This run uses the IHP SG13G2 PDK with a modified .lib file. The gates' delay, capacitance and power values were changed, so the results differ from those of the original IHP SG13G2. The other PDK files (.lef, .gds, wire RC) are unchanged.

--- config.mk ---
export PLATFORM = ihp-sg13g2
export DESIGN_NAME = enthdr_tgt_detector
export DESIGN_NICKNAME = d
export VERILOG_FILES = /design/src/rtl/i3c_tgt_pkg.sv /design/src/rtl/i3c_bus_cond_det.sv /design/src/rtl/enthdr_tgt_detector.sv
export SDC_FILE = /design/constraint.sdc
export NUM_CORES = 1
export LEC_CHECK = 0
export ABC_AREA = 1
export BUFFER_PORTS_ARGS = -buffer_cell sg13g2_buf_2
export CAP_MARGIN = 15
export CORE_ASPECT_RATIO = 1.75
export CORE_MARGIN = 24
export CORE_UTILIZATION = 30
export DETAILED_ROUTE_END_ITERATION = 8
export GPL_ROUTABILITY_DRIVEN = 0
export LIB_FILES = /design/modified/sg13g2_stdcell_typ_1p20V_25C.lib
export PLACE_DENSITY = 0.42
export SYNTH_ARGS = -nofsm -noshare
export SYNTH_HDL_FRONTEND = slang
export SYNTH_SLANG_ARGS = --single-unit
--- constraint.sdc ---
create_clock -name i_sdr_clk -period 2.34 [get_ports i_sdr_clk]
set_input_delay 0.234 -clock i_sdr_clk [delete_from_list [all_inputs] [get_ports i_sdr_clk]]
set_output_delay 0.234 -clock i_sdr_clk [all_outputs]
set_load 0.03 [all_outputs]
--- src/rtl/i3c_tgt_pkg.sv ---
// ---------------------------------------------------------------------------
// i3c_tgt_pkg
// Shared definitions for the I3C target SDR front end that detects ENTHDRx:
//   - tgt_state_t        : detector FSM states
//   - I3C_BCAST_ADDR     : 7-bit I3C broadcast address
//   - I3C_ENTHDR0        : ENTHDR0 CCC code; ENTHDRx = ENTHDR0 | x
//   - I3C_SUPPORTED_MASK : bit x set -> HDR mode x supported (DDR only)
//   - enthdr_code()      : builds the ENTHDRx code for mode x
//   - odd_parity_bit()   : T-bit value that makes {byte,T} odd parity
// No ports (package).
// ---------------------------------------------------------------------------
package i3c_tgt_pkg;

  typedef enum logic [2:0] {
    ST_IDLE,
    ST_ADDR,
    ST_ACK_WAIT,
    ST_ACK,
    ST_CCC,
    ST_HDR,
    ST_HDR_IGN
  } tgt_state_t;

  localparam logic [6:0] I3C_BCAST_ADDR     = 7'h7E;
  localparam logic [7:0] I3C_ENTHDR0        = 8'h20;
  localparam logic [7:0] I3C_SUPPORTED_MASK = 8'h01;

  function automatic logic [7:0] enthdr_code(input logic [2:0] mode);
    return I3C_ENTHDR0 | {5'b00000, mode};
  endfunction

  // The T-bit after a CCC byte gives the 9-bit word odd parity,
  // so T is 1 exactly when the byte has an even number of ones.
  function automatic logic odd_parity_bit(input logic [7:0] data);
    return ~^data;
  endfunction

endpackage

--- src/rtl/i3c_bus_cond_det.sv ---
// ---------------------------------------------------------------------------
// i3c_bus_cond_det
// Synchronises the asynchronous SCL/SDA bus lines into the system clock
// domain and derives single-cycle bus condition pulses from the last two
// synchronised samples.
// Ports:
//   clk      in  system clock
//   rst      in  synchronous reset, active-high
//   scl      in  raw bus SCL (asynchronous)
//   sda      in  raw bus SDA (asynchronous)
//   sda_s    out synchronised SDA (latest sample)
//   scl_rise out 1-cycle pulse: synchronised SCL 0->1
//   scl_fall out 1-cycle pulse: synchronised SCL 1->0
//   start    out 1-cycle pulse: SDA 1->0 while SCL high (START / Sr)
//   stop     out 1-cycle pulse: SDA 0->1 while SCL high (STOP)
// ---------------------------------------------------------------------------
module i3c_bus_cond_det #(
  parameter int unsigned SYNC_STAGES = 2
) (
  input  logic clk,
  input  logic rst,
  input  logic scl,
  input  logic sda,
  output logic sda_s,
  output logic scl_rise,
  output logic scl_fall,
  output logic start,
  output logic stop
);

  logic [SYNC_STAGES-1:0] scl_sync;
  logic [SYNC_STAGES-1:0] sda_sync;
  logic                   scl_q;
  logic                   sda_q;
  logic                   scl_s;

  // Reset to the idle bus level (both lines high) so that leaving reset
  // never manufactures a fake edge or bus condition.
  always_ff @(posedge clk) begin
    if (rst) begin
      scl_sync <= '1;
      sda_sync <= '1;
      scl_q    <= 1'b1;
      sda_q    <= 1'b1;
    end else begin
      scl_sync <= {scl_sync[SYNC_STAGES-2:0], scl};
      sda_sync <= {sda_sync[SYNC_STAGES-2:0], sda};
      scl_q    <= scl_sync[SYNC_STAGES-1];
      sda_q    <= sda_sync[SYNC_STAGES-1];
    end
  end

  assign scl_s    = scl_sync[SYNC_STAGES-1];
  assign sda_s    = sda_sync[SYNC_STAGES-1];
  assign scl_rise = scl_s & ~scl_q;
  assign scl_fall = ~scl_s & scl_q;

  // SCL must be high in both samples so a data change during a clock
  // edge is never mistaken for a START or STOP.
  assign start = scl_s & scl_q & sda_q & ~sda_s;
  assign stop  = scl_s & scl_q & ~sda_q & sda_s;

endmodule

--- src/rtl/enthdr_tgt_detector.sv ---
// ---------------------------------------------------------------------------
// enthdr_tgt_detector
// Target-side SDR front end that watches the bus for the ENTHDRx broadcast
// CCC. It matches 7'h7E+W after START, ACKs it, checks the 9-bit CCC code
// (byte + T-bit) and on a valid ENTHDRx hands the bus to the HDR engine (or
// ignores the bus for unsupported modes) until the engine reports exit.
// Ports:
//   i_sdr_clk    in   system clock, at least 4x SCL
//   i_sdr_rst    in   synchronous reset, active-high
//   i_tgt_en     in   detector enable; low returns to IDLE synchronously
//   i_scl        in   bus SCL (asynchronous)
//   i_sda        in   bus SDA (asynchronous, pulled up)
//   i_hdr_exit   in   1-cycle pulse: HDR engine done / exit pattern seen
//   o_sda_oe     out  1 = pull SDA low (ACK)
//   o_sda_pp_od  out  0 = open-drain; this block only ever drives open-drain
//   o_hdr_en     out  level: HDR engine enable (supported mode entered)
//   o_hdr_mode   out  HDR mode index x, valid with o_hdr_en/o_hdr_ignore
//   o_hdr_ignore out  level: unsupported ENTHDRx, bus ignored until exit
//   o_ccc_err    out  1-cycle pulse: T-bit parity error on the CCC code
//   o_busy       out  detector not in IDLE
// ---------------------------------------------------------------------------
module enthdr_tgt_detector
  import i3c_tgt_pkg::*;
#(
  parameter int unsigned SYNC_STAGES    = 2,
  parameter logic [6:0]  BCAST_ADDR     = I3C_BCAST_ADDR,
  parameter logic [7:0]  ENTHDR_BASE    = I3C_ENTHDR0,
  parameter logic [7:0]  SUPPORTED_MASK = I3C_SUPPORTED_MASK
) (
  input  logic       i_sdr_clk,
  input  logic       i_sdr_rst,
  input  logic       i_tgt_en,
  input  logic       i_scl,
  input  logic       i_sda,
  input  logic       i_hdr_exit,
  output logic       o_sda_oe,
  output logic       o_sda_pp_od,
  output logic       o_hdr_en,
  output logic [2:0] o_hdr_mode,
  output logic       o_hdr_ignore,
  output logic       o_ccc_err,
  output logic       o_busy
);

  logic sda_s;
  logic scl_rise;
  logic scl_fall;
  logic start;
  logic stop;

  i3c_bus_cond_det #(
    .SYNC_STAGES (SYNC_STAGES)
  ) u_bus_cond (
    .clk      (i_sdr_clk),
    .rst      (i_sdr_rst),
    .scl      (i_scl),
    .sda      (i_sda),
    .sda_s    (sda_s),
    .scl_rise (scl_rise),
    .scl_fall (scl_fall),
    .start    (start),
    .stop     (stop)
  );

  tgt_state_t state, state_nxt;
  logic [3:0] cnt, cnt_nxt;
  logic [8:0] shreg, shreg_nxt;
  logic       sda_oe_q, sda_oe_nxt;
  logic       hdr_en_q, hdr_en_nxt;
  logic       hdr_ign_q, hdr_ign_nxt;
  logic [2:0] hdr_mode_q, hdr_mode_nxt;
  logic       ccc_err_q, ccc_err_nxt;

  logic [7:0] addr_byte;
  logic [7:0] ccc_byte;
  logic       ccc_tbit;
  logic [2:0] ccc_mode;

  // The address byte is judged on the same cycle its 8th bit arrives,
  // so the incoming bit is appended to the seven already shifted in.
  assign addr_byte = {shreg[6:0], sda_s};
  assign ccc_byte  = shreg[8:1];
  assign ccc_tbit  = shreg[0];
  assign ccc_mode  = shreg[3:1];

  // Next-state and next-output logic. START/STOP take priority over SCL
  // edges in every SDR frame state; once in HDR the engine owns the bus
  // and only i_hdr_exit is honoured.
  always_comb begin
    state_nxt    = state;
    cnt_nxt      = cnt;
    shreg_nxt    = shreg;
    sda_oe_nxt   = sda_oe_q;
    hdr_en_nxt   = hdr_en_q;
    hdr_ign_nxt  = hdr_ign_q;
    hdr_mode_nxt = hdr_mode_q;
    ccc_err_nxt  = 1'b0;

    unique case (state)
      ST_IDLE: begin
        if (start) begin
          state_nxt = ST_ADDR;
          cnt_nxt   = '0;
          shreg_nxt = '0;
        end
      end

      ST_HDR, ST_HDR_IGN: begin
        if (i_hdr_exit) begin
          state_nxt    = ST_IDLE;
          hdr_en_nxt   = 1'b0;
          hdr_ign_nxt  = 1'b0;
          hdr_mode_nxt = '0;
        end
      end

      default: begin
        if (start) begin
          state_nxt  = ST_ADDR;
          cnt_nxt    = '0;
          shreg_nxt  = '0;
          sda_oe_nxt = 1'b0;
        end else if (stop) begin
          state_nxt  = ST_IDLE;
          cnt_nxt    = '0;
          shreg_nxt  = '0;
          sda_oe_nxt = 1'b0;
        end else begin
          case (state)
            ST_ADDR: begin
              if (scl_rise) begin
                shreg_nxt = {shreg[7:0], sda_s};
                cnt_nxt   = cnt + 4'd1;
                if (cnt == 4'd7) begin
                  cnt_nxt   = '0;
                  state_nxt = (addr_byte == {BCAST_ADDR, 1'b0}) ? ST_ACK_WAIT : ST_IDLE;
                end
              end
            end

            ST_ACK_WAIT: begin
              if (scl_fall) begin
                sda_oe_nxt = 1'b1;
                state_nxt  = ST_ACK;
              end
            end

            // The first fall seen in ACK always ends the 9th (ACK) bit,
            // since ACK is entered on the fall that ends the 8th bit.
            ST_ACK: begin
              if (scl_fall) begin
                sda_oe_nxt = 1'b0;
                state_nxt  = ST_CCC;
                cnt_nxt    = '0;
                shreg_nxt  = '0;
              end
            end

            // cnt reaching 9 means byte + T-bit are complete; they are
            // evaluated one cycle after the last bit is shifted in.
            ST_CCC: begin
              if (cnt == 4'd9) begin
                cnt_nxt = '0;
                if (ccc_tbit != odd_parity_bit(ccc_byte)) begin
                  ccc_err_nxt = 1'b1;
                  state_nxt   = ST_IDLE;
                end else if (ccc_byte[7:3] != ENTHDR_BASE[7:3]) begin
                  state_nxt = ST_IDLE;
                end else if (SUPPORTED_MASK[ccc_mode]) begin
                  state_nxt    = ST_HDR;
                  hdr_en_nxt   = 1'b1;
                  hdr_mode_nxt = ccc_mode;
                end else begin
                  state_nxt    = ST_HDR_IGN;
                  hdr_ign_nxt  = 1'b1;
                  hdr_mode_nxt = ccc_mode;
                end
              end else if (scl_rise) begin
                shreg_nxt = {shreg[7:0], sda_s};
                cnt_nxt   = cnt + 4'd1;
              end
            end

            default: ;
          endcase
        end
      end
    endcase
  end

  // State and output registers. Disabling the detector behaves like reset
  // so an ACK in progress is released on the very same edge.
  always_ff @(posedge i_sdr_clk) begin
    if (i_sdr_rst || !i_tgt_en) begin
      state      <= ST_IDLE;
      cnt        <= '0;
      shreg      <= '0;
      sda_oe_q   <= 1'b0;
      hdr_en_q   <= 1'b0;
      hdr_ign_q  <= 1'b0;
      hdr_mode_q <= '0;
      ccc_err_q  <= 1'b0;
    end else begin
      state      <= state_nxt;
      cnt        <= cnt_nxt;
      shreg      <= shreg_nxt;
      sda_oe_q   <= sda_oe_nxt;
      hdr_en_q   <= hdr_en_nxt;
      hdr_ign_q  <= hdr_ign_nxt;
      hdr_mode_q <= hdr_mode_nxt;
      ccc_err_q  <= ccc_err_nxt;
    end
  end

  assign o_sda_oe     = sda_oe_q;
  assign o_sda_pp_od  = 1'b0;
  assign o_hdr_en     = hdr_en_q;
  assign o_hdr_mode   = hdr_mode_q;
  assign o_hdr_ignore = hdr_ign_q;
  assign o_ccc_err    = ccc_err_q;
  assign o_busy       = (state != ST_IDLE);

endmodule

--- ihp-sg13g2_excerpts/config.mk ---
# Excerpt of ihp-sg13g2/config.mk
# A value set with ?= is a default, which the design's own settings replace.
export DONT_USE_CELLS += \
sg13g2_lgcp_1 \
sg13g2_sighold \
sg13g2_slgcp_1 \
sg13g2_dfrbp_2
export IO_PLACER_V ?= Metal2
export IO_PLACER_H ?= Metal3
export MIN_ROUTING_LAYER    ?= Metal2
export MAX_ROUTING_LAYER    ?= Metal5
--- ihp-sg13g2_excerpts/tech.lef ---
# Excerpt of ihp-sg13g2/lef/sg13g2_tech.lef
LAYER Metal1
  TYPE ROUTING ;
  DIRECTION HORIZONTAL ;
  PITCH 0.42 ;
  WIDTH 0.16 ;
END Metal1
LAYER Metal2
  TYPE ROUTING ;
  DIRECTION VERTICAL ;
  PITCH 0.48 ;
  WIDTH 0.20 ;
END Metal2
LAYER Metal3
  TYPE ROUTING ;
  DIRECTION HORIZONTAL ;
  PITCH 0.42 ;
  WIDTH 0.20 ;
END Metal3
LAYER Metal4
  TYPE ROUTING ;
  DIRECTION VERTICAL ;
  PITCH 0.48 ;
  WIDTH 0.20 ;
END Metal4
LAYER Metal5
  TYPE ROUTING ;
  DIRECTION HORIZONTAL ;
  PITCH 0.42 ;
  WIDTH 0.20 ;
END Metal5
# Excerpt of ihp-sg13g2/lef/sg13g2_stdcell.lef
SITE CoreSite
  CLASS CORE ;
  SIZE 0.48 BY 3.78 ;
END CoreSite
--- ihp-sg13g2_excerpts/setRC.tcl ---
# Excerpt of ihp-sg13g2/setRC.tcl
# Resistance in kohm and capacitance in pF, per um of wire. Final timing uses extracted values instead.
set_layer_rc -layer Metal2 -resistance 2.53519E-03 -capacitance 1.69121E-04
set_layer_rc -layer Metal3 -resistance 1.54329E-03 -capacitance 1.82832E-04
set_layer_rc -layer Metal4 -resistance 6.31424E-04 -capacitance 1.66454E-04
set_layer_rc -layer Metal5 -resistance 6.84051E-04 -capacitance 8.57431E-05
set_wire_rc -signal -resistance 2.07259E-03 -capacitance 1.73072E-04
set_wire_rc -clock -resistance 2.48603E-03 -capacitance 1.44812E-04
--- ihp-sg13g2_excerpts/modified/cells.lib ---
/* modified .lib: these are not the original PDK's values */
/* An excerpt, not the whole library; the values are the modified ones that the flow read. Cells:
   for some kinds of gate, the type with the most instances after synthesis (run 1). It also covers
   part of the worst setup path after layout (run 1). Delay tables are given for some arcs of that
   path, cut to the rows and columns near its slews and loads. Where several tables fit an arc's
   edges, the slowest sets its delay; tables that set no delay on this path are left out. Further
   tables are examples, with their first few index points only. Other cells, attributes and tables
   are omitted. */
/* /design/modified/sg13g2_stdcell_typ_1p20V_25C.lib (modified) */
library (sg13g2_stdcell_typ_1p20V_25C) {
  delay_model : table_lookup;
  capacitive_load_unit (1,pf);
  leakage_power_unit : "1pW";
  time_unit : "1ns";
  voltage_unit : "1V";
  nom_voltage : 1.2;
  power_lut_template (POWER_7x7ds1) {
    variable_1 : input_transition_time;
    variable_2 : total_output_net_capacitance;
  }
  lu_table_template (TIMING_DELAY_7x7ds1) {
    variable_1 : input_net_transition;
    variable_2 : total_output_net_capacitance;
  }
  power_lut_template (passive_POWER_7x1ds1) {
    variable_1 : input_transition_time;
  }
  cell (sg13g2_a21oi_1) {
    area : 9.072;
    cell_leakage_power : 136.228;
    pin (Y) {
      direction : "output";
      function : "!((A1*A2)+B1)";
      timing () {
        related_pin : "B1";
        timing_sense : negative_unate;
        timing_type : combinational;
        when : "(A1 * !A2)";
        cell_rise (TIMING_DELAY_7x7ds1) {
          index_1 ("0.0186, 0.0966");
          index_2 ("0.001, 0.0234");
          values ( \
            "0.0597399, 0.240141", \
            "0.0964902, 0.287711" \
          );
        }
      }
    }
    pin (A1) {
      direction : "input";
      capacitance : 0.00262211;
    }
    pin (A2) {
      direction : "input";
      capacitance : 0.00265306;
    }
    pin (B1) {
      direction : "input";
      capacitance : 0.00250411;
    }
  }
  cell (sg13g2_and3_1) {
    area : 12.7008;
    cell_leakage_power : 225.859;
    pin (X) {
      direction : "output";
      function : "(A*B*C)";
      timing () {
        related_pin : "A";
        timing_sense : positive_unate;
        timing_type : combinational;
        cell_rise (TIMING_DELAY_7x7ds1) {
          index_1 ("0.0186, 0.0966, 0.174");
          index_2 ("0.001, 0.0234, 0.039");
          values ( \
            "0.15373, 0.283019, 0.358195", \
            "0.208107, 0.338269, 0.413938", \
            "0.247692, 0.380478, 0.456185" \
          );
        }
      }
    }
    pin (A) {
      direction : "input";
      capacitance : 0.00240893;
    }
    pin (B) {
      direction : "input";
      capacitance : 0.00238869;
    }
    pin (C) {
      direction : "input";
      capacitance : 0.00239636;
    }
  }
  cell (sg13g2_buf_1) {
    area : 7.2576;
    cell_leakage_power : 166.579;
    pin (X) {
      direction : "output";
      function : "A";
      timing () {
        related_pin : "A";
        timing_sense : positive_unate;
        timing_type : combinational;
        cell_rise (TIMING_DELAY_7x7ds1) {
          index_1 ("0.3294, 0.6408, 1.263");
          index_2 ("0.001, 0.0234, 0.039, 0.0648");
          values ( \
            "0.20202, 0.30811, 0.374203, 0.483051", \
            "0.261525, 0.378492, 0.444018, 0.552728", \
            "0.341637, 0.479061, 0.544469, 0.652311" \
          );
        }
      }
    }
    pin (A) {
      direction : "input";
      capacitance : 0.00172018;
    }
  }
  cell (sg13g2_dfrbpq_1) {
    area : 48.9888;
    cell_leakage_power : 638.145;
    pin (Q) {
      direction : "output";
      function : "IQ";
      timing () {
        related_pin : "CLK";
        timing_sense : non_unate;
        timing_type : rising_edge;
        cell_fall (TIMING_DELAY_7x7ds1) {
          index_1 ("0.0186, 0.0966");
          index_2 ("0.0234, 0.039");
          values ( \
            "0.209118, 0.243731", \
            "0.246853, 0.281603" \
          );
        }
      }
    }
    pin (CLK) {
      direction : "input";
      capacitance : 0.00282507;
      internal_power () {
        rise_power (passive_POWER_7x1ds1) {
          index_1 ("0.0186, 0.0966, 0.174");
          values ( \
            "0.0153551, 0.0148181, 0.0148548" \
          );
        }
      }
    }
    pin (D) {
      direction : "input";
      capacitance : 0.00144801;
    }
    pin (RESET_B) {
      direction : "input";
      capacitance : 0.00518839;
    }
    ff (IQ,IQN) {
      clear : "RESET_B'";
      clocked_on : "CLK";
      next_state : "D";
    }
  }
  cell (sg13g2_inv_1) {
    area : 5.4432;
    cell_leakage_power : 54.1828;
    pin (Y) {
      direction : "output";
      function : "!(A)";
      timing () {
        related_pin : "A";
        timing_sense : negative_unate;
        timing_type : combinational;
        cell_fall (TIMING_DELAY_7x7ds1) {
          index_1 ("0.174, 0.3294");
          index_2 ("0.001, 0.0234");
          values ( \
            "0.0821631, 0.247589", \
            "0.104268, 0.330629" \
          );
        }
      }
    }
    pin (A) {
      direction : "input";
      capacitance : 0.00217926;
    }
  }
  cell (sg13g2_nand2_1) {
    area : 7.2576;
    cell_leakage_power : 77.1833;
    pin (Y) {
      direction : "output";
      function : "!(A*B)";
      internal_power () {
        related_pin : "B";
        rise_power (POWER_7x7ds1) {
          index_1 ("0.0186, 0.0966, 0.174");
          index_2 ("0.001, 0.0234");
          values ( \
            "0.0015537, 0.00167122", \
            "0.00143219, 0.00156279", \
            "0.00152486, 0.00151367" \
          );
        }
      }
    }
    pin (A) {
      direction : "input";
      capacitance : 0.00285707;
    }
    pin (B) {
      direction : "input";
      capacitance : 0.00294834;
    }
  }
  cell (sg13g2_nand3_1) {
    area : 9.072;
    pin (Y) {
      direction : "output";
      function : "!(A*B*C)";
      timing () {
        related_pin : "B";
        timing_sense : negative_unate;
        timing_type : combinational;
        cell_rise (TIMING_DELAY_7x7ds1) {
          index_1 ("0.0186, 0.0966");
          index_2 ("0.001, 0.0234, 0.039");
          values ( \
            "0.0298326, 0.0940263, 0.137786", \
            "0.0576175, 0.137787, 0.182729" \
          );
        }
      }
    }
    pin (A) {
      direction : "input";
      capacitance : 0.00285097;
    }
    pin (B) {
      direction : "input";
      capacitance : 0.0029794;
    }
    pin (C) {
      direction : "input";
      capacitance : 0.00294938;
    }
  }
  cell (sg13g2_nor2_1) {
    area : 7.2576;
    cell_leakage_power : 66.3388;
    pin (Y) {
      direction : "output";
      function : "!(A+B)";
      internal_power () {
        related_pin : "B";
        rise_power (POWER_7x7ds1) {
          index_1 ("0.0186, 0.0966, 0.174");
          index_2 ("0.001, 0.0234, 0.039");
          values ( \
            "0.00173909, 0.00206437, 0.00206633", \
            "0.00167415, 0.00186717, 0.00189482", \
            "0.00179412, 0.00184995, 0.00186477" \
          );
        }
      }
    }
    pin (A) {
      direction : "input";
      capacitance : 0.0022501;
    }
    pin (B) {
      direction : "input";
      capacitance : 0.0021601;
    }
  }
  cell (sg13g2_nor3_2) {
    area : 16.3296;
    pin (Y) {
      direction : "output";
      function : "!(A+B+C)";
      timing () {
        related_pin : "A";
        timing_sense : negative_unate;
        timing_type : combinational;
        cell_rise (TIMING_DELAY_7x7ds1) {
          index_1 ("0.0186, 0.0966");
          index_2 ("0.001, 0.0468");
          values ( \
            "0.0788971, 0.3102", \
            "0.107226, 0.341114" \
          );
        }
      }
    }
    pin (A) {
      direction : "input";
      capacitance : 0.00426217;
    }
    pin (B) {
      direction : "input";
      capacitance : 0.00425633;
    }
    pin (C) {
      direction : "input";
      capacitance : 0.00412317;
    }
  }
  cell (sg13g2_o21ai_1) {
    area : 9.072;
    cell_leakage_power : 130.439;
    pin (Y) {
      direction : "output";
      function : "!((A1+A2)*B1)";
      timing () {
        related_pin : "A2";
        timing_sense : negative_unate;
        timing_type : combinational;
        cell_fall (TIMING_DELAY_7x7ds1) {
          index_1 ("0.0966, 0.174, 0.3294");
          index_2 ("0.001, 0.0234");
          values ( \
            "0.0732018, 0.197427", \
            "0.0880674, 0.231253", \
            "0.105653, 0.285725" \
          );
        }
      }
    }
    pin (A1) {
      direction : "input";
      capacitance : 0.00374242;
    }
    pin (A2) {
      direction : "input";
      capacitance : 0.00370807;
    }
    pin (B1) {
      direction : "input";
      capacitance : 0.00356269;
    }
  }
  cell (sg13g2_tiehi) {
    area : 7.2576;
    cell_leakage_power : 99.8737;
    pin (L_HI) {
      direction : "output";
      function : "1";
    }
  }
  cell (sg13g2_xnor2_1) {
    area : 14.5152;
    cell_leakage_power : 190.872;
    pin (Y) {
      direction : "output";
      function : "!(A^B)";
      timing () {
        related_pin : "A";
        timing_sense : non_unate;
        timing_type : combinational;
        cell_rise (TIMING_DELAY_7x7ds1) {
          index_1 ("0.0186, 0.0966, 0.174");
          index_2 ("0.001, 0.0234, 0.039");
          values ( \
            "0.0930173, 0.31877, 0.472553", \
            "0.140114, 0.373777, 0.528183", \
            "0.169371, 0.421288, 0.577028" \
          );
        }
      }
    }
    pin (A) {
      direction : "input";
      capacitance : 0.0047223;
    }
    pin (B) {
      direction : "input";
      capacitance : 0.00427418;
    }
  }
}
The following results are with the modified .lib, not the original.
Cells and area after synthesis (run 1), for the excerpt's cell types.
Instances and area: nor2_1 (number 45, area of all instances 326.6 µm²); nand2_1 (number 40, area of all instances 290.3 µm²); inv_1 (number 32, area of all instances 174.2 µm²); dfrbpq_1 (number 30, area of all instances 1469.7 µm²); a21oi_1 (number 18, area of all instances 163.3 µm²); nand3_1 (number 15, area of all instances 136.1 µm²); o21ai_1 (number 15, area of all instances 136.1 µm²); nor3_2 (number 3, area of all instances 49.0 µm²); buf_1 (number 2, area of all instances 14.5 µm²); xnor2_1 (number 1, area of all instances 14.5 µm²); and3_1 (number 1, area of all instances 12.7 µm²); tiehi (number 1, area of all instances 7.3 µm²); types not in the excerpt (14) (number 51, area of all instances 506.0 µm²); all cells (number 254, area of all instances 3300.2 µm²).

Worst setup path after layout (run 1), arc by arc. Loads are pin plus wire capacitance. Wire resistance can move a delay away from a plain table lookup.

Path kind: reg2reg. Clock arrival at the launching flip-flop: 0.3563 ns.

Arc by arc: dfrbpq_1 (arc CLK->Q, edges rise->fall, wire delay to the input 0.0000 ns, slew at the input 0.0665 ns, load 0.0283 pF, cell delay 0.2426 ns, arrival at the output 0.5989 ns); nor3_2 (arc A->Y, edges fall->rise, wire delay to the input 0.0008 ns, slew at the input 0.0924 ns, load 0.0301 pF, cell delay 0.2540 ns, arrival at the output 0.8536 ns); inv_1 (arc A->Y, edges rise->fall, wire delay to the input 0.0002 ns, slew at the input 0.2473 ns, load 0.0125 pF, cell delay 0.1920 ns, arrival at the output 1.0458 ns); nor2_1 (arc A->Y, edges fall->rise, wire delay to the input 0.0001 ns, slew at the input 0.1433 ns, load 0.0162 pF, cell delay 0.1959 ns, arrival at the output 1.2417 ns); nor2_2 (arc A->Y, edges rise->fall, wire delay to the input 0.0003 ns, slew at the input 0.1770 ns, load 0.0087 pF, cell delay 0.0939 ns, arrival at the output 1.3359 ns); nand3_1 (arc B->Y, edges fall->rise, wire delay to the input 0.0000 ns, slew at the input 0.0594 ns, load 0.0278 pF, cell delay 0.1293 ns, arrival at the output 1.4652 ns); inv_2 (arc A->Y, edges rise->fall, wire delay to the input 0.0004 ns, slew at the input 0.1353 ns, load 0.0041 pF, cell delay 0.0735 ns, arrival at the output 1.5392 ns); o21ai_1 (arc B1->Y, edges fall->rise, wire delay to the input 0.0000 ns, slew at the input 0.0505 ns, load 0.0281 pF, cell delay 0.1606 ns, arrival at the output 1.6997 ns); buf_1 (arc A->X, edges rise->rise, wire delay to the input 0.0003 ns, slew at the input 0.3538 ns, load 0.0348 pF, cell delay 0.3616 ns, arrival at the output 2.0617 ns); o21ai_1 (arc A2->Y, edges rise->fall, wire delay to the input 0.0004 ns, slew at the input 0.2259 ns, load 0.0032 pF, cell delay 0.1090 ns, arrival at the output 2.1710 ns); a21oi_1 (arc B1->Y, edges fall->rise, wire delay to the input 0.0000 ns, slew at the input 0.0748 ns, load 0.0040 pF, cell delay 0.1118 ns, arrival at the output 2.2829 ns).

Arrival time: 2.2829 ns. Required time: 2.5553 ns. Setup slack: 0.2724 ns.

The following results are with the modified .lib, not the original.
==> summary.txt, run 1 <==
Worst hold path
  • Hold path cells: 2
  • Hold Path End: u_bus_cond.sda_sync[0]
  • Worst Hold Launch: i_sda
  • Hold Path Class: in -> reg

Power and ir drop
  • Leak: 725 nW
  • Power Density: 334 nW/µm²
  • Peak VDD IR: 0.00203 V
  • Total power: 1.26 mW

Critical path
  • CP Cell Sequence: nor3_2, inv_1, nor2_1, nor2_2, nand3_1, inv_2, o21ai_1, buf_1, o21ai_1, a21oi_1
  • Crit-path max cell delay: 0.36 ns
  • FF-to-FF End: shreg[6]
  • Crit Path Max Fanout: 8
  • Crit Path Class: reg -> reg
  • Data required time of the worst path: 2.56 ns
  • Startpoint types: flop
  • CP arrival: roughly 2.3 ns
  • CP endpoint kind: flop
  • Critical path's slowest cell: buf_1
  • Reg2reg path depth: 10
  • Reg2reg setup slack: 0.27 ns
  • Reg-to-Reg Start: state[2]
  • Most common cell on crit path: o21ai_1

Synthesis
  • Register area share after synthesis: 0.445
  • Synth top area cells: dfrbpq_1 45%, nor2_1 9.9%, nand2_1 8.8%
  • Synthesis Warnings: 1
  • Mapped cell area: 3300 µm²
  • Mean area per synthesized cell: ~13 µm²
  • Syn Inst Count: 254
  • Largest area contributor in the netlist: dfrbpq_1
  • Synth cell types: 26
  • Post-synth top area share: 0.445
  • Yosys reg bits: 30

STA
  • # setup viols final: 0
  • Unrepaired setup endpoints after global routing: false
  • Worst slew margin: 0.859
  • Fmax: 484 MHz
  • Min Tclk post-route: 2.07 ns
  • Final Max Tran Viols: 0
  • Setup TNS: 0 ns
  • Max-fanout violation count: 0
  • Tightest Pin Transition: 0.354 ns
  • Final Cycle Share: 0.884
  • Clk_skew: 0.0111 ns
  • Final hold violations: 0

CTS
  • CTS tree: built
  • Clock Sink Count: 30
  • H-tree depth: 3
  • CTS Root Cell: buf_4
  • Worst-skew pair later-pin latency: 0.36 ns
  • CTS max path bufs: 2
  • Total CTS buffers: 9
  • CTS resizes: 0
  • Setup bufs post-CTS: 0
  • Clock slew at reported path FFs: approximately 0.070 ns
  • # hold bufs at CTS: 0

Finish
  • Inserted Diodes: 0
  • Final Non-Filler Cells: 308
  • Fill count: 779
  • Final core occ: 0.351
  • Layout overhead on the synthesized area: 14.5%
  • Nets: 314
  • Share of layout cells above drive strength 1: 0.133

Global routing
  • Grt Metal3 use: 0.0542
  • Largest net degree at the start of global routing: 9
  • GRT Util Overall: 0.0438
  • First-pass GRT wire length: 10600 µm
  • Grt ovf: 0
  • Initial antenna violation count: 0
  • Gr busiest metal: Metal2
  • Metal4 usage in global routing: 0.00340
  • Vias in the first global route: 1632
  • GRT Metal2 Usage: 0.127

Die
  • Initial Utilization: 0.306
  • Die height: between 150 and 200 µm
  • IO Count: 15
  • Die W: 127 µm
  • Tap cells: 0
  • Row Count: 36
  • Die Area: 23800 µm²
  • Core Region: between 10000 and 15000 µm²

Route
  • Via density: 5.38
  • Post-Route WL: 6690 µm
  • Drt initial violations: 75
  • Detail Route Antenna Nets: 0
  • Drt pass-1 iters: 4
  • Metal2 WL: 4010 µm
  • Wire length on Metal4: 330 µm
  • Metal3 wire length: 2360 µm
  • Residual DRC: 0
  • Avg WL per Cell: 21.7 µm
  • Detailed-route via count: 1658

Placed design
  • Post-DP HPWL: 5400 µm
  • DP Cell Count: 297
  • IO buf count: 13

Flow run
  • Maxcap violations: 0

Outcome
  • Status: finished clean
## synth_stat cells
library cell / number
inv_1: 32
a21oi_1: 18
nor2b_2: 1
nand2_1: 40
nand4_1: 4
a22oi_1: 6
inv_2: 6
dfrbpq_1: 30
tielo: 1
inv_4: 1
nand2_2: 1
xor2_1: 1
nand3_1: 15
and3_1: 1
nand2b_1: 11
xnor2_1: 1
nor2_1: 45
nor3_2: 3
buf_1: 2
tiehi: 1
buf_8: 1
nor2b_1: 4
o21ai_1: 15
nor3_1: 8
nor4_1: 1
nor2_2: 5
## registers in the layout, summed over array words and instances, names as in the netlist, named ones only
register	cells
o_hdr_mode	3
o_hdr_ignore	1
o_sda_oe	1
shreg	9
u_bus_cond.scl_sync	2
o_ccc_err	1
cnt	4
o_hdr_en	1
u_bus_cond.sda_sync	2
u_bus_cond.scl_q	1
state	3
u_bus_cond.sda_q	1
## power breakdown
part	total [mW]	internal [mW]	switching [mW]
clock	0.282	0.153	0.128
combinational	0.0320	0.00877	0.0232
sequential	0.947	0.946	0.00146
## placed cells by master (no fill, tap or decap)
| cell | Yosys | layout |
|---|---|---|
| tielo | 1 | 1 |
| inv_2 | 6 | 6 |
| nand4_1 | 4 | 4 |
| nor3_2 | 3 | 3 |
| nor2_2 | 5 | 5 |
| nand3_1 | 15 | 15 |
| nor2b_1 | 4 | 4 |
| inv_1 | 32 | 32 |
| buf_1 | 2 | 4 |
| buf_4 | 0 | 11 |
| tiehi | 1 | 30 |
| buf_2 | 0 | 13 |
| nor2b_2 | 1 | 1 |
| nand2_2 | 1 | 1 |
| dfrbpq_1 | 30 | 30 |
| a22oi_1 | 6 | 6 |
| and3_1 | 1 | 1 |
| xnor2_1 | 1 | 1 |
| inv_4 | 1 | 1 |
| nor3_1 | 8 | 8 |
| nand2b_1 | 11 | 11 |
| a21oi_1 | 18 | 18 |
| nor2_1 | 45 | 45 |
| nor4_1 | 1 | 1 |
| nand2_1 | 40 | 40 |
| xor2_1 | 1 | 1 |
| o21ai_1 | 15 | 15 |
## worst max path at each step
stage | from | end | depth (start not counted)
finish | state[2] | shreg[6] | 10
global route | state[2] | shreg[6] | 10
CTS | state[2] | shreg[8] | 10
detailed placement | state[2] | shreg[8] | 10
global placement | state[2] | shreg[5] | 10
floorplan | state[2] | shreg[5] | 10
## critical path, delay by kind of cell, from the launching register on
family	cells	cell delay [ns]
AOI/OAI and AO/OA	3	0.38
buffers and inverters	3	0.62
DFF	1	0.24
and+or+nand+nor	4	0.67
## through the flow
step	hold WS, ns	area [µm²]	setup slack, ns
after floorplan	0.253	3510	0.747
after global placement	0.257	3620	0.288
after detailed placement	0.262	3620	0.313
after CTS	0.0426	3780	0.269
after global routing	0.0226	3780	0.0331
final	0.0707	3780	0.272
## routing by layer
metal | share of wire | up-vias
Metal5 | 0 | -
Metal4 | 0.049 | 0
Metal3 | 0.35 | 33
Metal2 | 0.60 | 705
Metal1 | - | 920
## cell type report
cell class | instances | area (µm²) | area share
repair buffers | 17 | 147 | 0.0389
flip-flops and latches | 30 | 1470 | 0.389
clock buffers | 11 | 160 | 0.0422
inverters | 39 | 229 | 0.0605
tie cells | 31 | 225 | 0.0595
multi-input cells | 180 | 1550 | 0.410
## cells by family after synthesis
logic type                after synthesis  synth area share
DFF                                    30             0.445
xor gates and xnor gates                2           0.00880
AOI/OAI and AO/OA                      39             0.110
other                                   2           0.00440
and+or+nand+nor                       139             0.350
buffers and inverters                  42            0.0808
Power figures use the tool's default switching activity.
==> run 2, diff against run 1 <==
CORE_ASPECT_RATIO = default   (was 1.75)
CORE_UTILIZATION = 60   (was 30)
PLACE_DENSITY = 0.78   (was 0.42)
RECOVER_POWER = 100   (was default)
The following results are with the modified .lib, not the original.
==> summary.txt, run 2 (synthesis gave the netlist of run 1 again) <==
Outcome
  • Status: finished clean

CTS
  • CTS tree: built
  • CTS Root Cell: buf_4
  • # hold bufs at CTS: 0 (unchanged)
  • CTS max path bufs: 2 (unchanged)
  • CTS resizes: 0 (unchanged)
  • Setup bufs post-CTS: 0 (unchanged)
  • Total CTS buffers: 9 (unchanged)
  • Clock Sink Count: 30 (unchanged)
  • Clock slew at reported path FFs: 0.06 ns (about the same)
  • H-tree depth: 3 (unchanged)
  • Worst-skew pair later-pin latency: 0.33 ns (-0.03 ns)

Critical path
  • CP top delay family: simple AND/OR/NAND/NOR gates
  • CP bufs+invs: 3 (unchanged)
  • Crit-path max cell delay: 0.29 ns (-0.07 ns)
  • Crit Path Max Fanout: 8 (unchanged)
  • CP Cell Sequence: nand2_1, nor3_2, inv_1, nand2_2, nor2_2, nand2_1, nand3_1, inv_2, o21ai_1, buf_1, o21ai_1, a21oi_1
  • Data required time of the worst path: 2.54 ns (-0.02 ns)
  • CP endpoint kind: flop
  • Critical path's slowest cell: buf_1
  • Crit Path Class: reg -> reg
  • Startpoint types: flop
  • Reg2reg setup slack: 0.34 ns (+0.07 ns)
  • CP arrival: 2.20 ns (-0.08 ns)

Route
  • Via density: 5.34 (-0.78%)
  • Post-Route WL: 5350 µm (-20%)
  • Drt initial violations: 58 (-23%)
  • Drt pass-1 iters: 4 (unchanged)
  • Detail Route Antenna Nets: 0 (unchanged)
  • Residual DRC: 0 (unchanged)
  • Avg WL per Cell: 17.4 µm (-20%)
  • Detailed-route via count: 1645 (-0.78%)

Finish
  • Share of layout cells above drive strength 1: 0.101 (-0.0325)
  • Final core occ: 0.747 (+0.396)
  • Final Non-Filler Cells: 308 (unchanged)
  • Most flop-heavy register: shreg
  • Number of flip-flops in the largest register: 9 (unchanged)
  • Inserted Diodes: 0 (unchanged)
  • Top flop regs: shreg: 9 flops, cnt: 4 flops
  • Commonest non-fill, non-tap cell in the layout: nor2_1
  • Layout overhead on the synthesized area: 13.9%
  • Commonest cells after routing, fill and taps aside: 46 x nor2_1, 40 x nand2_1, 33 x inv_1
  • Nets: 314 (unchanged)

Die
  • Core Region: 5030 µm² (-53%)
  • Row Count: 18 (-50%)
  • Tap cells: 0 (unchanged)
  • Die W: 122 µm (-4.0%)
  • Initial Utilization: 0.656 (+0.350)
  • Die Area: 14900 µm² (-37%)
  • Die height: 122 µm (-35%)
  • IO Count: 15 (unchanged)

STA
  • Max-fanout violation count: 0 (unchanged)
  • Min Tclk post-route: 2.00 ns (-0.0666 ns)
  • Tightest Pin Transition: 0.333 ns (-0.0213 ns)
  • Final Cycle Share: 0.855 (-0.0285)
  • Unrepaired setup endpoints after global routing: false
  • Hold WS: 0.0947 ns (+0.0240 ns)
  • Worst slew margin: 0.867 (+0.00849)
  • # setup viols final: 0 (unchanged)
  • Final Max Tran Viols: 0 (unchanged)
  • Fmax: 500 MHz (+3.3%)
  • Clk_skew: 0.00556 ns (-0.00558 ns)
  • Setup TNS: 0 ns (unchanged)
  • Final hold violations: 0 (unchanged)

Power and ir drop
  • Peak VDD IR: 0.00270 V (+34%)
  • Total power: 1.25 mW (-1.0%)
  • Leak: 135 nW (-81%)
  • Power Density: 332 nW/µm² (-0.46%)

Placed design
  • DP Cell Count: 297 (unchanged)
  • IO buf count: 13 (unchanged)
  • Post-DP HPWL: 4290 µm (-20%)

Global routing
  • GRT Util Overall: 0.0559 (+0.0121)
  • Grt ovf: 0 (unchanged)
  • Initial antenna violation count: 0 (unchanged)
  • Vias in the first global route: 1659 (+1.7%)
  • Largest net degree at the start of global routing: 9 (unchanged)
  • First-pass GRT wire length: 9190 µm (-13%)

Worst hold path
  • Hold Path Class: in -> reg

Flow run
  • Maxcap violations: 0 (unchanged)
-- run 2: per-layer routing --
metal   vias up  track usage  wire length [µm]
Metal1      918            -                 -
Metal2      687        0.146              2860
Metal3       40       0.0840              2300
Metal4        0     0.000965               189
Metal5        -            0                 0
-- run 2: path summary, 6_finish.rpt --
check / start / endpoint / depth (start not counted)
min: i_sda / u_bus_cond.sda_sync[0] / 2
min reg2reg: u_bus_cond.scl_sync[0] / u_bus_cond.scl_sync[1] / 1
max: u_bus_cond.scl_q / shreg[0] / 12
max reg2reg: u_bus_cond.scl_q / shreg[0] / 12
-- run 2: where the power goes --
part,internal [mW],switching [mW]
clock network,0.153,0.116
logic,0.00866,0.0224
registers,0.946,0.00147
total,1.11,0.140
-- run 2: area by class of cell --
class                      count  area, µm²
tie                           31        225
inverter                      39        227
fill                         251       1270
clock buffer                  11        160
timing repair buffer          17        134
sequential                    30       1470
multi-input combinational    180       1540
-- run 2: metrics by stage --
stage	area (µm²)	worst slack, ns
2_1_floorplan	3510	0.747
3_3_place_gp	3620	0.514
3_5_place_dp	3620	0.409
4_1_cts	3780	0.386
5_1_grt	3760	0.0831
6_report	3760	0.339
==> run 3, diff against run 2 <==
CORE_UTILIZATION = 64   (was 60)
PLACE_DENSITY = 0.82   (was 0.78)
SKIP_LAST_GASP = 1   (was default)
The following results are with the modified .lib, not the original.
==> summary.txt, run 3 (synthesis gave the netlist of run 1 again) <==
Outcome
  • Status: finished clean

Route
  • Residual DRC: 0 (unchanged)
  • Avg WL per Cell: 18.5 µm (+6.5%)
  • Metal3 wire length: 2320 µm (+0.70%)
  • Drt pass-1 iters: 4 (unchanged)
  • Metal2 WL: 3130 µm (+9.6%)
  • Via density: 5.46 (+2.3%)
  • Drt initial violations: 70 (+21%)
  • Post-Route WL: 5700 µm (+6.5%)
  • Wire length on Metal4: 246 µm (+30%)
  • Detailed-route via count: 1683 (+2.3%)
  • Detail Route Antenna Nets: 0 (unchanged)

Flow run
  • Maxcap violations: 0 (unchanged)

CTS
  • # hold bufs at CTS: 0 (unchanged)
  • Total CTS buffers: 9 (unchanged)
  • CTS max path bufs: 2 (unchanged)
  • CTS tree: built
  • CTS resizes: 0 (unchanged)
  • H-tree depth: 3 (unchanged)
  • Setup bufs post-CTS: 0 (unchanged)
  • CTS Root Cell: buf_4
  • Clock slew at reported path FFs: 0.06 ns (about the same)
  • Clock Sink Count: 30 (unchanged)
  • Worst-skew pair later-pin latency: 0.34 ns (about the same)

Global routing
  • Vias in the first global route: 1651 (-0.48%)
  • Initial antenna violation count: 0 (unchanged)
  • First-pass GRT wire length: 9500 µm (+3.4%)
  • Largest net degree at the start of global routing: 9 (unchanged)
  • GRT Util Overall: 0.0599 (+0.00399)
  • Grt ovf: 0 (unchanged)

Worst hold path
  • Hold path cells: 2 (unchanged)
  • Worst Hold Launch: i_scl
  • Hold Path Class: in -> reg
  • Hold Path End: u_bus_cond.scl_sync[0]

STA
  • Final Max Tran Viols: 0 (unchanged)
  • Hold WS: 0.0834 ns (-0.0113 ns)
  • Unrepaired setup endpoints after global routing: false
  • Worst slew margin: 0.856 (-0.0109)
  • Tightest Pin Transition: 0.360 ns (+0.0272 ns)
  • Fmax: 498 MHz (-0.43%)
  • Final Cycle Share: 0.859 (+0.00373)
  • Clk_skew: 0.00802 ns (+0.00246 ns)
  • Setup TNS: 0 ns (unchanged)
  • Final hold violations: 0 (unchanged)
  • Max-fanout violation count: 0 (unchanged)
  • # setup viols final: 0 (unchanged)
  • Min Tclk post-route: 2.01 ns (+0.00872 ns)

Power and ir drop
  • Peak VDD IR: 0.00274 V (+1.3%)
  • Power Density: 334 nW/µm² (+0.62%)
  • Total power: 1.25 mW (+0.23%)
  • Leak: 117 nW (-13%)

Die
  • Die W: 120 µm (-1.9%)
  • IO Count: 15 (unchanged)
  • Die height: 120 µm (-1.9%)
  • Core Region: 4870 µm² (-3.2%)
  • Die Area: 14400 µm² (-3.8%)
  • Initial Utilization: 0.678 (+0.0220)
  • Row Count: 18 (unchanged)
  • Tap cells: 0 (unchanged)

Critical path
  • CP arrival: 2.22 ns (+0.02 ns)
  • FF-to-FF End: shreg[0]
  • CP endpoint kind: flop
  • Critical path's slowest cell: nor3_1
  • Reg2reg path depth: 10 (-2)
  • Crit-path max cell delay: 0.34 ns (+0.05 ns)
  • Crit Path Class: reg -> reg
  • Reg2reg setup slack: 0.33 ns (about the same)
  • CP bufs+invs: 3 (unchanged)
  • CP top delay family: simple AND/OR/NAND/NOR gates
  • Data required time of the worst path: 2.55 ns (about the same)
  • Startpoint types: flop
  • Crit Path Max Fanout: 8 (unchanged)
  • CP Cell Sequence: nor3_1, inv_1, nor2_1, nor2_2, nand3_1, inv_2, o21ai_1, buf_1, o21ai_1, a21oi_1
  • Reg-to-Reg Start: state[2]
  • Most common cell on crit path: o21ai_1

Finish
  • Nets: 314 (unchanged)
  • Final core occ: 0.769 (+0.0221)
  • Share of layout cells above drive strength 1: 0.0942 (-0.00649)
  • Number of flip-flops in the largest register: 9 (unchanged)
  • Inserted Diodes: 0 (unchanged)
  • Most flop-heavy register: shreg
  • Layout overhead on the synthesized area: 13.4%
  • Commonest non-fill, non-tap cell in the layout: nor2_1
  • Commonest cells after routing, fill and taps aside: 46 x nor2_1, 40 x nand2_1, 33 x inv_1
  • Top flop regs: shreg: 9 flops, cnt: 4 flops
  • Final Non-Filler Cells: 308 (unchanged)

Placed design
  • IO buf count: 13 (unchanged)
  • DP Cell Count: 297 (unchanged)
  • Post-DP HPWL: 4470 µm (+4.0%)
run 3: final cells by class:
type / count / area (µm²)
Inverter: 39 / 227
Multi-Input combinational cell: 180 / 1530
Tie cell: 31 / 225
Fill cell: 243 / 1120
Clock buffer: 11 / 160
Sequential cell: 30 / 1470
Timing Repair Buffer: 17 / 134
run 3: routing by layer:
metal	part of all wire	track usage	up-vias
Metal4	0.043	0.000332	0
Metal2	0.55	0.162	719
Metal1	-	-	913
Metal3	0.41	0.0868	51
Metal5	0	0	-
run 3: worst register-to-register path, stage delays in order, from the launching register on:
cell and delay (ns):
dfrbpq_1 0.23, nor3_1 0.34, inv_1 0.22, nor2_1 0.14, nor2_2 0.08, nand3_1 0.12
inv_2 0.07, o21ai_1 0.15, buf_1 0.34, o21ai_1 0.11, a21oi_1 0.09
run 3: metrics by stage:
stage	setup slack, ns	cell area, µm²
2_1_floorplan	0.747	3510
4_1_cts	0.479	3780
3_3_place_gp	0.520	3620
5_1_grt	0.134	3740
3_5_place_dp	0.506	3620
6_report	0.330	3740
run 3: worst max-delay path by stage:
| stage | start | to | slack [ns] | cells past startpoint |
|---|---|---|---|---|
| after floorplan | state[2] | shreg[5] | 0.75 | 10 |
| after global placement | state[1] | shreg[0] | 0.52 | 10 |
| after detailed placement | u_bus_cond.scl_q | shreg[8] | 0.51 | 10 |
| after CTS | u_bus_cond.scl_q | shreg[0] | 0.48 | 12 |
| after global routing | u_bus_cond.scl_q | shreg[7] | 0.13 | 12 |
| final | state[2] | shreg[0] | 0.33 | 10 |
run 3: power by group:
group / switching (mW) / total (mW) / internal, mW
clock: 0.118 / 0.271 / 0.153
combinational: 0.0229 / 0.0315 / 0.00854
sequential: 0.00160 / 0.948 / 0.946
total: 0.143 / 1.25 / 1.11
